<file path="config.mk">
export PLATFORM = ihp-sg13g2
export DESIGN_NAME = wta_gamma_sched
export DESIGN_NICKNAME = d
export VERILOG_FILES = /design/src/rtl/wta_pkg.sv /design/src/rtl/wta_gamma_sched_prio_enc.sv /design/src/rtl/wta_gamma_sched.sv
export SDC_FILE = /design/constraint.sdc
export NUM_CORES = 1
export LEC_CHECK = 0
export BUFFER_PORTS_ARGS = -buffer_cell sg13g2_buf_2
export CORE_MARGIN = 35
export CORE_UTILIZATION = 35
export DETAILED_ROUTE_END_ITERATION = 8
export HOLD_SLACK_MARGIN = 0.12
export SETUP_SLACK_MARGIN = 0.2
export SYNTH_ARGS = -nofsm -noshare
export SYNTH_HDL_FRONTEND = slang
export SYNTH_SLANG_ARGS = --single-unit
</file>
<file path="constraint.sdc">
create_clock -name aclk -period 2.2 [get_ports aclk]
set_input_delay 0.11 -clock aclk [delete_from_list [all_inputs] [get_ports aclk]]
set_output_delay 0.11 -clock aclk [all_outputs]
set_load 0.02 [all_outputs]
</file>
<file path="src/rtl/wta_pkg.sv">
// Shared types, width helpers and a reference lowest-index encoder for the WTA gamma sequencer.
package wta_pkg;

   typedef enum logic {IDLE = 1'b0, RUN = 1'b1} state_e;

   localparam int G_DEF = 16;
   localparam int N_DEF = 16;

   // A single value still needs one bit, so clog2 results are floored at 1.
   function automatic int clog2_min1(input int v);
      return (v > 1) ? $clog2(v) : 1;
   endfunction

   localparam int TW_DEF = clog2_min1(G_DEF);
   localparam int IW_DEF = clog2_min1(N_DEF);

   function automatic logic [IW_DEF-1:0] lowest_set_idx(input logic [N_DEF-1:0] v);
      logic [IW_DEF-1:0] r;
      r = '0;
      for (int i = N_DEF - 1; i >= 0; i--) begin
         if (v[i]) r = IW_DEF'(i);
      end
      return r;
   endfunction

endpackage

</file>
<file path="src/rtl/wta_gamma_sched_prio_enc.sv">
// Lowest-index-wins priority encoder; vld flags any request set. Purely combinational.
module prio_enc #(
   parameter int N  = 16,
   parameter int IW = 4
) (
   input  logic [N-1:0]  req,
   output logic [IW-1:0] idx,
   output logic          vld
);

   always_comb begin
      idx = '0;
      vld = |req;
      // Walk downwards so the lowest set bit is the last one written.
      for (int i = N - 1; i >= 0; i--) begin
         if (req[i]) idx = IW'(i);
      end
   end

endmodule

</file>
<file path="src/rtl/wta_gamma_sched.sv">
// Gamma-cycle sequencer: gates spikes into the WTA, captures the first winner per gamma and
// hands it to a consumer over valid/ready, counting results lost while the consumer stalls.
module wta_gamma_sched
   import wta_pkg::*;
#(
   parameter int GAMMA_CYCLE_WIDTH = 16,
   parameter int PULSE_WIDTH       = 8,
   parameter int NUM_INPUTS        = 16,
   localparam int TW = clog2_min1(GAMMA_CYCLE_WIDTH),
   localparam int IW = clog2_min1(NUM_INPUTS)
) (
   input  logic                  aclk,
   input  logic                  rst,
   input  logic                  enable,
   input  logic [NUM_INPUTS-1:0] input_spikes,
   output logic [NUM_INPUTS-1:0] wta_in_spikes,
   input  logic [NUM_INPUTS-1:0] wta_out_spikes,
   output logic                  wta_clr,
   output logic                  gamma_start,
   output logic [TW-1:0]         gamma_t,
   output logic                  res_valid,
   input  logic                  res_ready,
   output logic [IW-1:0]         res_idx,
   output logic [TW-1:0]         res_time,
   output logic                  res_none,
   output logic [7:0]            drop_cnt
);

   localparam logic [TW-1:0] T_LAST = TW'(GAMMA_CYCLE_WIDTH - 1);
   localparam logic [TW-1:0] T_CLR  = TW'(GAMMA_CYCLE_WIDTH - PULSE_WIDTH);

   state_e                  state_q, state_d;
   logic [TW-1:0]           t_q, t_d;
   logic [NUM_INPUTS-1:0]   prev_q, prev_d;
   logic                    cap_q, cap_d;
   logic [IW-1:0]           cap_idx_q, cap_idx_d;
   logic [TW-1:0]           cap_time_q, cap_time_d;
   logic                    res_valid_q, res_valid_d;
   logic [IW-1:0]           res_idx_q, res_idx_d;
   logic [TW-1:0]           res_time_q, res_time_d;
   logic                    res_none_q, res_none_d;
   logic [7:0]              drop_q, drop_d;

   logic                    run, last, accept, new_cap, hit;
   logic [NUM_INPUTS-1:0]   rise;
   logic [IW-1:0]           rise_idx;
   logic                    rise_vld;

   assign run  = (state_q == RUN);
   assign last = run && (t_q == T_LAST);
   assign rise = wta_out_spikes & ~prev_q;

   prio_enc #(.N(NUM_INPUTS), .IW(IW)) u_rise_enc (
      .req (rise),
      .idx (rise_idx),
      .vld (rise_vld)
   );

   always_comb begin
      state_d     = state_q;
      t_d         = t_q;
      prev_d      = '0;
      cap_d       = cap_q;
      cap_idx_d   = cap_idx_q;
      cap_time_d  = cap_time_q;
      res_valid_d = res_valid_q;
      res_idx_d   = res_idx_q;
      res_time_d  = res_time_q;
      res_none_d  = res_none_q;
      drop_d      = drop_q;

      accept  = res_valid_q && res_ready;
      new_cap = run && !cap_q && rise_vld;
      hit     = cap_q || new_cap;

      case (state_q)
         IDLE: begin
            if (enable) begin
               state_d = RUN;
               t_d     = '0;
            end
         end
         RUN: begin
            if (last) begin
               t_d = '0;
               if (!enable) state_d = IDLE;
            end else begin
               t_d = t_q + TW'(1);
            end
         end
         default: state_d = IDLE;
      endcase

      // prev is zero entering t==0, so a level held across the gamma boundary re-registers as a rise.
      if (run && !last) prev_d = wta_out_spikes;

      if (new_cap) begin
         cap_d      = 1'b1;
         cap_idx_d  = rise_idx;
         cap_time_d = t_q;
      end
      if (last) cap_d = 1'b0;

      if (last) begin
         if (!res_valid_q || accept) begin
            res_valid_d = 1'b1;
            res_none_d  = !hit;
            res_idx_d   = !hit ? '0 : (cap_q ? cap_idx_q : rise_idx);
            res_time_d  = !hit ? '0 : (cap_q ? cap_time_q : t_q);
         end else if (drop_q != 8'hFF) begin
            drop_d = drop_q + 8'd1;
         end
      end else if (accept) begin
         res_valid_d = 1'b0;
      end
   end

   always_ff @(posedge aclk or posedge rst) begin
      if (rst) begin
         state_q     <= IDLE;
         t_q         <= '0;
         prev_q      <= '0;
         cap_q       <= 1'b0;
         cap_idx_q   <= '0;
         cap_time_q  <= '0;
         res_valid_q <= 1'b0;
         res_idx_q   <= '0;
         res_time_q  <= '0;
         res_none_q  <= 1'b0;
         drop_q      <= '0;
      end else begin
         state_q     <= state_d;
         t_q         <= t_d;
         prev_q      <= prev_d;
         cap_q       <= cap_d;
         cap_idx_q   <= cap_idx_d;
         cap_time_q  <= cap_time_d;
         res_valid_q <= res_valid_d;
         res_idx_q   <= res_idx_d;
         res_time_q  <= res_time_d;
         res_none_q  <= res_none_d;
         drop_q      <= drop_d;
      end
   end

   assign gamma_start   = run && (t_q == '0);
   assign wta_clr       = !run || (t_q >= T_CLR);
   assign wta_in_spikes = (run && (t_q < T_CLR)) ? input_spikes : '0;
   assign gamma_t       = t_q;
   assign res_valid     = res_valid_q;
   assign res_idx       = res_idx_q;
   assign res_time      = res_time_q;
   assign res_none      = res_none_q;
   assign drop_cnt      = drop_q;

endmodule

</file>
After elaboration in Yosys (flattened, before gate mapping)
Index checks and enable logic that the tools add are counted.
{"block": "totals", "ff_bits": 48, "out_inout_bits": 40, "inputBits": 36, "word_cells": 78}
{"block": "classes", "mux": 33, "n_lt_le_gt_ge": 2, "n_addsub": 2, "n_eq_ne": 4, "reduce_logical": 22, "n_bitwise": 4}
{"cell": "2-to-1 mux 4 bit", "count": 22}
{"cell": "2-to-1 mux 16 bit", "count": 2}
{"cell": "bitwise AND 16 bit", "count": 1}
{"cell": "NOT 16 bit", "count": 1}
{"cell": "OR reduction 16 bit", "count": 1}
{"cell": "adder 8 x 1 -> 8 bit, second input constant", "count": 1}
{"cell": "!= test 8 bit, second input constant", "count": 1}
{"cell": "case mux 4 bit (2 select lines)", "count": 1}
{"cell": "logical AND 1 bit", "count": 7}
{"cell": "2-to-1 mux 1 bit", "count": 7}
{"cell": "logical NOT 1 bit", "count": 5}
{"cell": "adder 4 x 1 -> 4 bit, second input constant", "count": 1}
{"cell": "equality test 4 bit, second input constant", "count": 1}
{"cell": ">= comparator 4 bit, second input constant", "count": 1}
{"cell": "logical NOT 4 bit", "count": 1}
{"cell": "less-than comparator 4 bit, second input constant", "count": 1}
{"cell": "AND reduction 2 bit", "count": 2}
{"cell": "nonzero test 2 bit", "count": 2}
{"cell": "logical OR 1 bit", "count": 3}
{"cell": "AND reduction 3 bit", "count": 1}
{"cell": "!= test 2 x 1 -> 1 bit, second input constant", "count": 1}
{"cell": "!= test 2 bit, second input constant", "count": 1}
{"cell": "NOT 1 bit", "count": 2}
{"cell": "case mux 1 bit (2 select lines)", "count": 1}

Logic depth before layout (Yosys ltp)
Gate-level depths: netlist of run 1.
{"block": "logic_depth", "depth_word": 20, "mapped_depth": 8, "depth_no_buf": 6}

Modules after synthesis
From an unflattened synthesis of run 1, not the netlist that was laid out.
{"block": "hier_totals", "cells_unflattened": 231, "area_unflattened_um2": 4201.8}
{"mod": "wta_gamma_sched", "area_per_inst_um2": 3858.9, "n_inst": 1, "cells_per_inst": 196, "seq_area_each_um2": 2351.5}
{"mod": "prio_enc", "area_per_inst_um2": 342.9, "n_inst": 1, "cells_per_inst": 35, "seq_area_each_um2": 0.0}

Least setup slack after synthesis of run 1
OpenSTA, ideal clock, no wires.
{"block": "synth_path", "path_type": "reg2reg", "startpoint": "register t_q[0] (netlist: gamma_t[0])", "endpoint": "register drop_q[4] (netlist: drop_cnt[4])", "path_buffers": 1, "path_stages_with_launch": 7, "period_less_slack_ns": 1.240, "arrival_time_ns": 1.115, "setup_ns": 0.125, "slack_ns": 0.960, "required_ns": 2.075, "path_cell_list": "dfrbpq_1 -> buf_8 -> and2_2 -> nand4_1 -> nor3_2 -> nand4_1 -> xnor2_1"}
{"block": "synth_between", "elab_chain_len": 3}
{"item": "start, declared", "line": "wta_gamma_sched.sv:33", "text": "logic [TW-1:0] t_q, t_d;"}
{"item": "start signal, assigned", "line": "wta_gamma_sched.sv:133", "text": "t_q <= t_d;"}
{"item": "equality test 4 bit", "line": "wta_gamma_sched.sv:50", "text": "assign last = run && (t_q == T_LAST);"}
{"item": "logical AND 1 bit", "line": "wta_gamma_sched.sv:50"}
{"item": "AND reduction 3 bit (no source line)"}
{"item": "end signal, assigned", "line": "wta_gamma_sched.sv:142", "text": "drop_q <= drop_d;"}
{"item": "end, declared", "line": "wta_gamma_sched.sv:42", "text": "logic [7:0] drop_q, drop_d;"}
No other way between the ends.
A chain may end at the register's enable or synchronous reset.

Final worst setup path of run 1
{"block": "layout_path", "startpoint": "input port wta_out_spikes[11]", "endpoint": "register res_time_q[2] (netlist: res_time[2])"}
{"block": "layout_between", "elab_chain_len": 5}
{"item": "start, declared", "line": "wta_gamma_sched.sv:17", "text": "input logic [NUM_INPUTS-1:0] wta_out_spikes,"}
{"item": "bitwise AND 16 bit", "line": "wta_gamma_sched.sv:51", "text": "assign rise = wta_out_spikes & ~prev_q;"}
{"item": "OR reduction 16 bit", "line": "wta_gamma_sched_prio_enc.sv:13", "text": "vld = |req;"}
{"item": "logical AND 1 bit", "line": "wta_gamma_sched.sv:73", "text": "new_cap = run && !cap_q && rise_vld;"}
{"item": "logical OR 1 bit", "line": "wta_gamma_sched.sv:74", "text": "hit = cap_q || new_cap;"}
{"item": "2-to-1 mux 4 bit", "line": "wta_gamma_sched.sv:109", "text": "res_time_d = !hit ? '0 : (cap_q ? cap_time_q : t_q);"}
{"item": "end signal, assigned", "line": "wta_gamma_sched.sv:140", "text": "res_time_q <= res_time_d;"}
{"item": "end, declared", "line": "wta_gamma_sched.sv:40", "text": "logic [TW-1:0] res_time_q, res_time_d;"}
No other way between the ends.

==> results of run 1 <==
-- sequential cells by signal, summed over array words and instances, names as in the netlist --
register and flops:
prev_q 16, drop_cnt 8, cap_idx_q 4, cap_time_q 4, gamma_t 4, res_idx 4
res_time 4, cap_q 1, res_none 1, res_valid 1, run 1
-- cell usage after synthesis, drive strengths merged --
| library cell | number | area share [%] |
|---|---|---|
| and2 | 38 | 8.3 |
| nor3 | 2 | 0.61 |
| nor2b | 5 | 1.1 |
| nand3 | 6 | 1.3 |
| dfrbpq | 48 | 57 |
| a221oi | 2 | 0.70 |
| a22oi | 6 | 1.6 |
| xor2 | 1 | 0.35 |
| nand2b | 20 | 4.9 |
| inv | 11 | 1.4 |
| buf | 7 | 1.8 |
| a21oi | 13 | 2.8 |
| or4 | 1 | 0.39 |
| or2 | 1 | 0.22 |
| o21ai | 15 | 3.3 |
| a21o | 3 | 0.92 |
| and4 | 1 | 0.35 |
| nand4 | 10 | 2.6 |
| nor2 | 12 | 2.2 |
| xnor2 | 5 | 1.7 |
| mux2 | 5 | 2.2 |
| nor4 | 4 | 1.3 |
| nand2 | 19 | 3.4 |
-- cell type report --
type / count / share of cell area (%)
timing repair buffer: 110 / 20.5
sequential: 48 / 44.3
clock buffer: 9 / 2.46
inverter: 11 / 1.13
multi-input combinational: 169 / 31.6
-- cell families after synthesis --
group | count (synthesis) | synth area share (%)
flops | 48 | 56.5
compound gates | 39 | 9.28
mux | 5 | 2.18
simple gates | 119 | 26.7
xor+xnor | 6 | 2.09
buf+inv | 18 | 3.23
-- report_power, final --
part / internal (W) / switching, W / total, W
logic: 0.000386 / 0.000482 / 0.000868
registers: 0.00152 / 0.0000998 / 0.00162
clock network: 0.000150 / 0.000174 / 0.000325
-- per-stage QoR --
stage,hold WS (ns),util [%],std cells
2_1_floorplan,0.191,-,235
3_3_place_gp,0.271,42.5,321
3_5_place_dp,0.270,42.5,321
4_1_cts,0.145,46.0,347
5_1_grt,0.145,46.0,347
6_report,0.165,46.0,347
-- final timing paths --
| check | start | to | slack [ns] | cells past startpoint |
|---|---|---|---|---|
| hold / removal | res_ready | res_valid | 0.16 | 3 |
| setup / recovery | wta_out_spikes[11] | res_time[2] | 0.73 | 9 |
| max in group asynchronous | rst | res_time[0] | 1.36 | 5 |
| hold reg to reg | res_idx[3] | res_idx[3] | 0.28 | 2 |
| setup reg to reg | prev_q[6] | res_time[2] | 0.86 | 7 |
| min in group asynchronous | rst | prev_q[3] | 0.24 | 2 |
-- critical path: cells and delay by family --
kind	cells	cell delay [ns]
and+or+nand+nor	4	0.67
buffers and inverters	3	0.61
AOI/OAI and AO/OA	2	0.19
-- per-layer routing --
metal	track usage, %	vias up
Metal4	0	0
Metal1	-	1058
Metal3	5.48	6
Metal5	0	-
Metal2	11.0	857
==> flow_summary.yaml, run 1 <==
outcome:
  status: "finished clean"
setup_path:
  crit_chain: "dlygate4sd3_1 -> buf_2 -> nand2b_1 -> nand4_1 -> nor4_2 -> nor2_2 -> buf_1 -> a22oi_1 -> o21ai_1"
  path_max_fanout: 8
  required_ns: 2.31
  arrival_ns: 1.58
  endpoint_kind: "flop"
  start_kind: "input pin"
  slowest_delay_ns: 0.36
  critPathSlowestCell: "dlygate4sd3_1"
  critPathKind: "in -> reg"
clock_network:
  cts_resized: 0
  cts_max_path_buffers: 2
  clock-root-buffer: "buf_4"
  h-tree-depth: 3
  holdBufCountCts: 17
  cts_buffers: 9
  cts_tree: "built"
  clkSlewWorstSetupHoldPaths_ns: 0.04
  clock_latency_ns: 0.23
  cts_setup_buffers: 0
  clock_sinks: 48
synthesis:
  synth-seq-cells: 48
  yosys_warnings: 1
  netlist_instances: 235
  ys_seq_area_share_pct: 56.5
  netlist_area_mm2: 0.00416
  synth_cell_types: 31
  avgSynthCellArea_um2: 17.7
  syn-num-nets: 271
pwr:
  p_leak_nw: 418
  ir_drop_mv: 4.05
  p_per_area_mw_per_mm2: 530
  finalPower_w: 0.00281
placed_design:
  placed_area_mm2: 0.00490
  gp_congestion: 0.497
  preCtsSetupSlack_ns: 0.872
  hpwl_um: 7700
  io_buffers: 75
finish:
  drive_gt1_share_pct: 27.4
  multiInputGateArea_mm2: 0.00167
  num_antenna_cells: 0
  area.growth.synth_to_final_pct: 27.6
  fin_nets: 385
  final_cell_mix: "buf_2, dfrbpq_1, and2_1"
  nFillCells: 707
  layout_commonest_cell: "buf_2"
  final-seq-area_mm2: 0.00235
  design_area_mm2: 0.00531
drt:
  routed.top_layer: "Metal4"
  routedWlPerCell_um: 27.1
  first_pass_iters: 4
  wl_metal3_um: 3540
  vias: 1921
  viasPerCell: 5.54
  drtIter0Drc: 85
  wl_metal4_um: 52
  drc: 0
  ant_nets: 0
  wl_metal2_um: 5830
  routed_wl_um: 9420
global_routing:
  grt_use_total_pct: 3.96
  overflow: 0
  grt_antenna_before_repair: 0
  grt_pass1_wl_um: 13700
  grt_pass1_vias: 2019
  grt_start_max_net_pins: 9
sta:
  hold_viol: 0
  fanout_violations: 0
  fin_tns_setup_ns: 0
  slew_viol_final: 0
  fin_ws_ns: 0.733
  min_period_over_period_pct: 66.7
  relSlewSlack_pct: 89.1
  clock.fmax_ghz: 0.682
  worst_pin_slew_ns: 0.274
  rsz0062_at_grt: "no"
  skew_ns: 0.00421
  min_period_ns: 1.47
  setup_viol: 0
floorplanning:
  die_area_mm2: 0.0321
  taps: 0
  core_mm2: 0.0115
  ios: 76
  die_x_um: 179
  initial_utilization_pct: 36.1
  die_h_um: 179
  fp-row-count: 28
min_path:
  hold_path.class: "in -> reg"
flow_run:
  max_cap_viol_count: 0
Power figures use the tool's default switching activity.
==> inputs of run 2 (changes only) <==
--- a/config.mk
+++ b/config.mk
@@ -5,6 +5,7 @@
 export SDC_FILE = /design/constraint.sdc
 export NUM_CORES = 1
 export LEC_CHECK = 0
+export ABC_AREA = 1
 export BUFFER_PORTS_ARGS = -buffer_cell sg13g2_buf_2
 export CORE_MARGIN = 35
 export CORE_UTILIZATION = 35
==> constraint.sdc (replaced) <==
create_clock -name aclk -period 1.19 [get_ports aclk]
set_input_delay 0.0595 -clock aclk [delete_from_list [all_inputs] [get_ports aclk]]
set_output_delay 0.0595 -clock aclk [all_outputs]
set_load 0.02 [all_outputs]
==> flow_summary.yaml, run 2 <==
global_routing:
  grt_pass1_vias: 2187
  overflow: 0
  grt_pass1_wl_um: 15300
  grt_start_max_net_pins: 9
  grt_use_total_pct: 4.47
  grt_antenna_before_repair: 0
sta:
  hold_viol: 0
  clock.fmax_ghz: 0.834
  min_period_ns: 1.20
  rsz0062_at_grt: "yes"
  relSlewSlack_pct: 91.0
  fin_ws_ns: -0.00913
  worst_pin_slew_ns: 0.225
  slew_viol_final: 0
  min_period_over_period_pct: 101
  setup_viol: 1
  fanout_violations: 0
  skew_ns: 0.00495
pwr:
  ir_drop_mv: 8.94
  switching_share_pct: 28.7
  p_clk_share_pct: 11.0
  p_per_area_mw_per_mm2: 1010
  power.internal_w: 0.00462
  p_seq_share_pct: 47.4
  finalPower_w: 0.00648
  p_leak_nw: 346
  pwr-share-comb_pct: 41.5
  switching_power_w: 0.00186
synthesis:
  yosys_warnings: 1
  netlist_area_mm2: 0.00412
  synthTopCellsByArea: "dfrbpq_1, nor2b_1, nand2_1"
  synth_top_area_share_pct: 57.0
  synth-seq-cells: 48
  muxShareOfSynthArea_pct: 0
  netlist_instances: 252
  synth_xor_area_share_pct: 2.11
  synthFlopType: "dfrbpq_1"
  synth_compound_area_share_pct: 9.19
  synth_top_area_cell: "dfrbpq_1"
  synth_cell_types: 29
  avgSynthCellArea_um2: 16.4
  syn-num-nets: 288
  synth_common_cells: "dfrbpq_1, nand2_1, inv_1, nor2b_1, nand2b_1"
  ys_seq_area_share_pct: 57.0
  synth_most_common_cell: "dfrbpq_1"
  synth_comb_area_leader: "simple AND/OR/NAND/NOR gates"
  yosys.area_share.simple_pct: 24.9
clock_network:
  clkSlewWorstSetupHoldPaths_ns: 0.05
  cts_tree: "built"
  clock_sinks: 48
  clock_latency_ns: 0.24
  clock-root-buffer: "buf_4"
  cts_max_path_buffers: 2
  cts_buffers: 9
  h-tree-depth: 3
setup_path:
  arrival_ns: 1.31
  r2r_start: "prev_q[4]"
  path_max_fanout: 2
  endpoint_kind: "flop"
  required_ns: 1.30
  critPathKind: "reg -> reg"
  start_kind: "flop"
  rrSetupSlack_ns: -0.009
  cp-startpoint: "prev_q[4]"
drt:
  first_pass_iters: 4
  viasPerCell: 5.00
  vias: 2180
  ant_nets: 0
  drtIter0Drc: 88
  routedWlPerCell_um: 25.1
  drc: 0
  routed_wl_um: 10900
finish:
  multiInputGateArea_mm2: 0.00169
  utilization_pct: 57.8
  largest_reg_flops: 16
  top_register: "prev_q"
  layout_commonest_cell: "buf_2"
  drive_gt1_share_pct: 44.3
  final-seq-area_mm2: 0.00236
  nFillCells: 592
  final_cell_mix: "buf_2, buf_1, dfrbpq_1"
  num_antenna_cells: 0
  area.growth.synth_to_final_pct: 55.1
  fin_nets: 467
  fin_cells: 436
outcome:
  violations: "setup timing"
  status: "finished with violations"
floorplanning:
  ios: 76
  taps: 0
  die_x_um: 179
  die_area_mm2: 0.0319
  die_h_um: 179
  fp-row-count: 27
  initial_utilization_pct: 37.3
  core_mm2: 0.0111
min_path:
  worstHoldStart: "wta_out_spikes[3]"
  hold_path.class: "in -> reg"
placed_design:
  hpwl_um: 7580
  io_buffers: 75
  dp.cells: 348
  preCtsSetupSlack_ns: 0.0274
  gp_congestion: 0.600
flow_run:
  max_cap_viol_count: 0
run 2: cell types whose count changed after synthesis, sizes merged, moves of 4 or more:
cell / previous run / this run
a22oi: 6 / 10
and2: 38 / 5
inv: 11 / 35
mux2: 5 / 0
nand2: 19 / 40
nand2b: 20 / 15
nand4: 10 / 2
nor2b: 5 / 33
nor4: 4 / 0
run 2: layout make-up:
cell class              instances  area share, %
multi-input cells             162           26.4
flip-flops and latches         48           37.0
clock buffers                  16           2.84
inverters                      35           3.32
repair buffers                175           30.4
run 2: power groups by stage:
stage | logic, W | clock network (W) | registers (W)
floorplan | 0.000964 | 0 | 0.00325
global placement | 0.00178 | 0 | 0.00310
detailed placement | 0.00180 | 0 | 0.00311
CTS | 0.00212 | 0.000730 | 0.00306
global route | 0.00293 | 0.000782 | 0.00310
finish | 0.00269 | 0.000714 | 0.00307
run 2: worst paths after layout:
check                               endpoint  cells after the start
worst max-delay path              res_idx[2]                     11
worst min register to register   res_time[3]                      2
worst min-delay path            cap_idx_q[2]                      6
max in group asynchronous       cap_idx_q[3]                      5
worst max register to register    res_idx[2]                     11
min in group asynchronous          prev_q[6]                      3
run 2: repair_timing:
action,in CTS,in global routing
hold endpoints to repair,28,0
hold buffers,19,0
resized for setup,30,71
setup endpoints to repair,41,61
pin swaps,18,25
setup buffers,33,20
run 2: worst max-delay path, stage by stage (launching register included):
cell and delay, ns:
dfrbpq_1 0.18, nand2b_1 0.11, and2_1 0.11, nand2_2 0.05, buf_1 0.07, buf_1 0.06, buf_1 0.06, buf_1 0.06
buf_1 0.06, nand2b_1 0.06, nand4_1 0.16, a22oi_1 0.09
run 2: kinds of logic (layout without fill, tap and decap cells):
kind of cell / Yosys count / in the layout
and+or+nand+nor: 117 / 117
DFF: 48 / 48
buffers and inverters: 42 / 226
AOI/OAI and AO/OA: 39 / 39
xor gates and xnor gates: 6 / 6
run 2: through the flow:
| step | cell area (µm²) | hold slack (ns) | setup TNS, ns |
|---|---|---|---|
| floorplan | 4180 | 0.150 | 0 |
| finish | 6400 | 0.189 | -0.00913 |
| CTS | 5850 | 0.161 | 0 |
| global route | 6400 | 0.202 | -0.884 |
| detailed placement | 4980 | 0.224 | 0 |
| global placement | 4980 | 0.220 | 0 |
run 2: metal layers:
layer / track usage (%) / vias up / wire [µm]
Metal5: 0 / - / 0
Metal4: 0 / 0 / 135
Metal3: 7.20 / 26 / 4840
Metal2: 11.1 / 959 / 5970
Metal1: - / 1195 / -
==> inputs of run 3 (changes only) <==
--- a/config.mk
+++ b/config.mk
@@ -14,4 +14,5 @@
 export SETUP_SLACK_MARGIN = 0.2
 export SYNTH_ARGS = -nofsm -noshare
 export SYNTH_HDL_FRONTEND = slang
+export SYNTH_HIERARCHICAL = 1
 export SYNTH_SLANG_ARGS = --single-unit
==> flow_summary.yaml, run 3 <==
setup_path:
  cp_common_cell: "buf_1"
  arrival_ns: 1.29
  critPathBufInv: 5
  slowest_delay_ns: 0.19
  path_delay_family: "buffers and inverters"
  crit_chain: "nor2_2 -> nor2_2 -> nand3_1 -> buf_1 -> buf_1 -> buf_1 -> buf_1 -> buf_1 -> nand2b_1 -> a21oi_2 -> a22oi_1 -> a21oi_1"
  critPathKind: "reg -> reg"
  endpoint_kind: "flop"
  start_kind: "flop"
  path_max_fanout: 2
  required_ns: 1.30
  critPathSlowestCell: "dfrbpq_1"
finish:
  top_register: "prev_q"
  drive_gt1_share_pct: 40.8
  final-seq-area_mm2: 0.00236
  layout_commonest_cell: "buf_2"
  multiInputGateArea_mm2: 0.00178
  num_antenna_cells: 0
  fin_nets: 462
  utilization_pct: 53.2
  design_area_mm2: 0.00627
  largest_reg_flops: 16
  nFillCells: 679
  final_cell_mix: "buf_2, nor2_1, dfrbpq_1, buf_1, inv_1"
  area.growth.synth_to_final_pct: 43.8
global_routing:
  overflow: 0
  grt_pass1_wl_um: 14900
  grt_antenna_before_repair: 0
  grt_start_max_net_pins: 9
  grt_use_total_pct: 4.09
  grt_pass1_vias: 2216
synthesis:
  netlist_instances: 271
  synth_top_area_share_pct: 54.0
  synth_most_common_cell: "nor2_1"
  ys_seq_area_share_pct: 54.0
  synth_top_area_cell: "dfrbpq_1"
  netlist_area_mm2: 0.00436
  synth_common_cells: "nor2_1, dfrbpq_1, inv_1"
  synth_cell_types: 28
  syn-num-nets: 307
  synthTopCellsByArea: "dfrbpq_1, nor2_1, inv_1"
  avgSynthCellArea_um2: 16.1
  synthFlopType: "dfrbpq_1"
  synth-seq-cells: 48
  yosys_warnings: 4
drt:
  routedWlPerCell_um: 24.8
  routed_wl_um: 10500
  viasPerCell: 5.06
  vias: 2144
  drtIter0Drc: 91
  ant_nets: 0
  first_pass_iters: 4
  drc: 0
sta:
  fanout_violations: 0
  skew_ns: 0.00880
  slew_viol_final: 0
  fin_ws_ns: 0.00982
  fin_tns_setup_ns: 0
  worst_pin_slew_ns: 0.231
  hold_viol: 0
  min_period_over_period_pct: 99.2
  min_period_ns: 1.18
  clock.fmax_ghz: 0.847
  relSlewSlack_pct: 90.8
  rsz0062_at_grt: "yes"
  whs_ns: 0.189
  setup_viol: 0
floorplanning:
  ios: 76
  die_area_mm2: 0.0330
  die_h_um: 182
  fp-row-count: 28
  initial_utilization_pct: 37.0
  core_mm2: 0.0118
  taps: 0
  die_x_um: 182
clock_network:
  clock-root-buffer: "buf_4"
  clock_sinks: 48
  h-tree-depth: 3
  cts_buffers: 9
  cts_tree: "built"
  clkSlewWorstSetupHoldPaths_ns: 0.05
  cts_max_path_buffers: 2
  clock_latency_ns: 0.23
flow_run:
  max_cap_viol_count: 0
pwr:
  ir_drop_mv: 18.0
  p_leak_nw: 390
  p_per_area_mw_per_mm2: 1020
placed_design:
  io_buffers: 75
  placed_area_mm2: 0.00515
  gp_congestion: 0.603
  hpwl_um: 7970
  preCtsSetupSlack_ns: 0.0332
min_path:
  hold_path.class: "in -> reg"
outcome:
  status: "finished clean"
[run 3: cell types whose count changed in the layout (fill, tap and decap cells not counted), sizes merged, moves of 4 or more]
| cell | change |
|---|---|
| o21ai | -8 |
| and2 | -5 |
| nand2 | -4 |
| inv | +7 |
| mux2 | +10 |
| nor2 | +43 |
| nor2b | -11 |
| buf | -31 |
| nand2b | -11 |
[run 3: metal layers]
layer | global-route usage, % | routed length (µm) | vias to the layer above
Metal3 | 7.26 | 4950 | 25
Metal1 | - | - | 1190
Metal5 | 0 | 3 | -
Metal4 | 0 | 99 | 2
Metal2 | 9.26 | 5470 | 927
[run 3: per-stage QoR]
step	instances	power (W)
after detailed placement	364	0.00511
after floorplan	271	0.00440
after CTS	407	0.00589
final	424	0.00638
after global placement	364	0.00507
after global routing	424	0.00671
[run 3: report_power, final]
group | switching (W) | internal, W | total, W
clock network | 0.000329 | 0.000278 | 0.000607
registers | 0.000199 | 0.00296 | 0.00315
logic | 0.00130 | 0.00132 | 0.00262
total | 0.00183 | 0.00455 | 0.00638
[run 3: layout make-up]
type	count	area share, %
repair buffers	151	27.7
flip-flops and latches	48	37.7
clock buffers	9	2.09
multi-input cells	174	28.5
inverters	42	4.03
[run 3: worst register-to-register path: cells and delay by family, from the launching register on]
family                 cells  stage delay, ns
AOI/OAI and AO/OA          3            0.22
and+or+nand+nor            4            0.28
buffers and inverters      5            0.37
DFF                        1            0.19
[run 3: what timing repair did]
action / CTS / global route
setup buffers: 15 / 17
pin swaps: 12 / 15
resized for setup: 15 / 52
hold buffers: 19 / 0
hold endpoints to repair: 24 / 0
endpoints found under the setup margin: 51 / 52
[run 3: path summary, 6_finish.rpt]
kind / start / endpoint / slack (ns) / cells past startpoint
worst max-delay path: prev_q[15] / res_idx[2] / 0.01 / 12
worst min-delay path: wta_out_spikes[0] / cap_idx_q[0] / 0.19 / 5
worst max register to register: prev_q[15] / res_idx[2] / 0.01 / 12
worst min register to register: drop_cnt[1] / drop_cnt[1] / 0.29 / 1
max in group asynchronous: rst / prev_q[12] / 0.34 / 5
min in group asynchronous: rst / gamma_t[3] / 0.47 / 3
[run 3: cell families (layout without fill, tap and decap cells)]
family | count (synthesis) | after routing | share of synthesized area [%]
compound gates | 30 | 30 | 6.99
xor+xnor | 5 | 5 | 1.67
buf+inv | 49 | 202 | 7.91
flops | 48 | 48 | 54.0
mux | 10 | 10 | 4.21
simple gates | 129 | 129 | 25.2
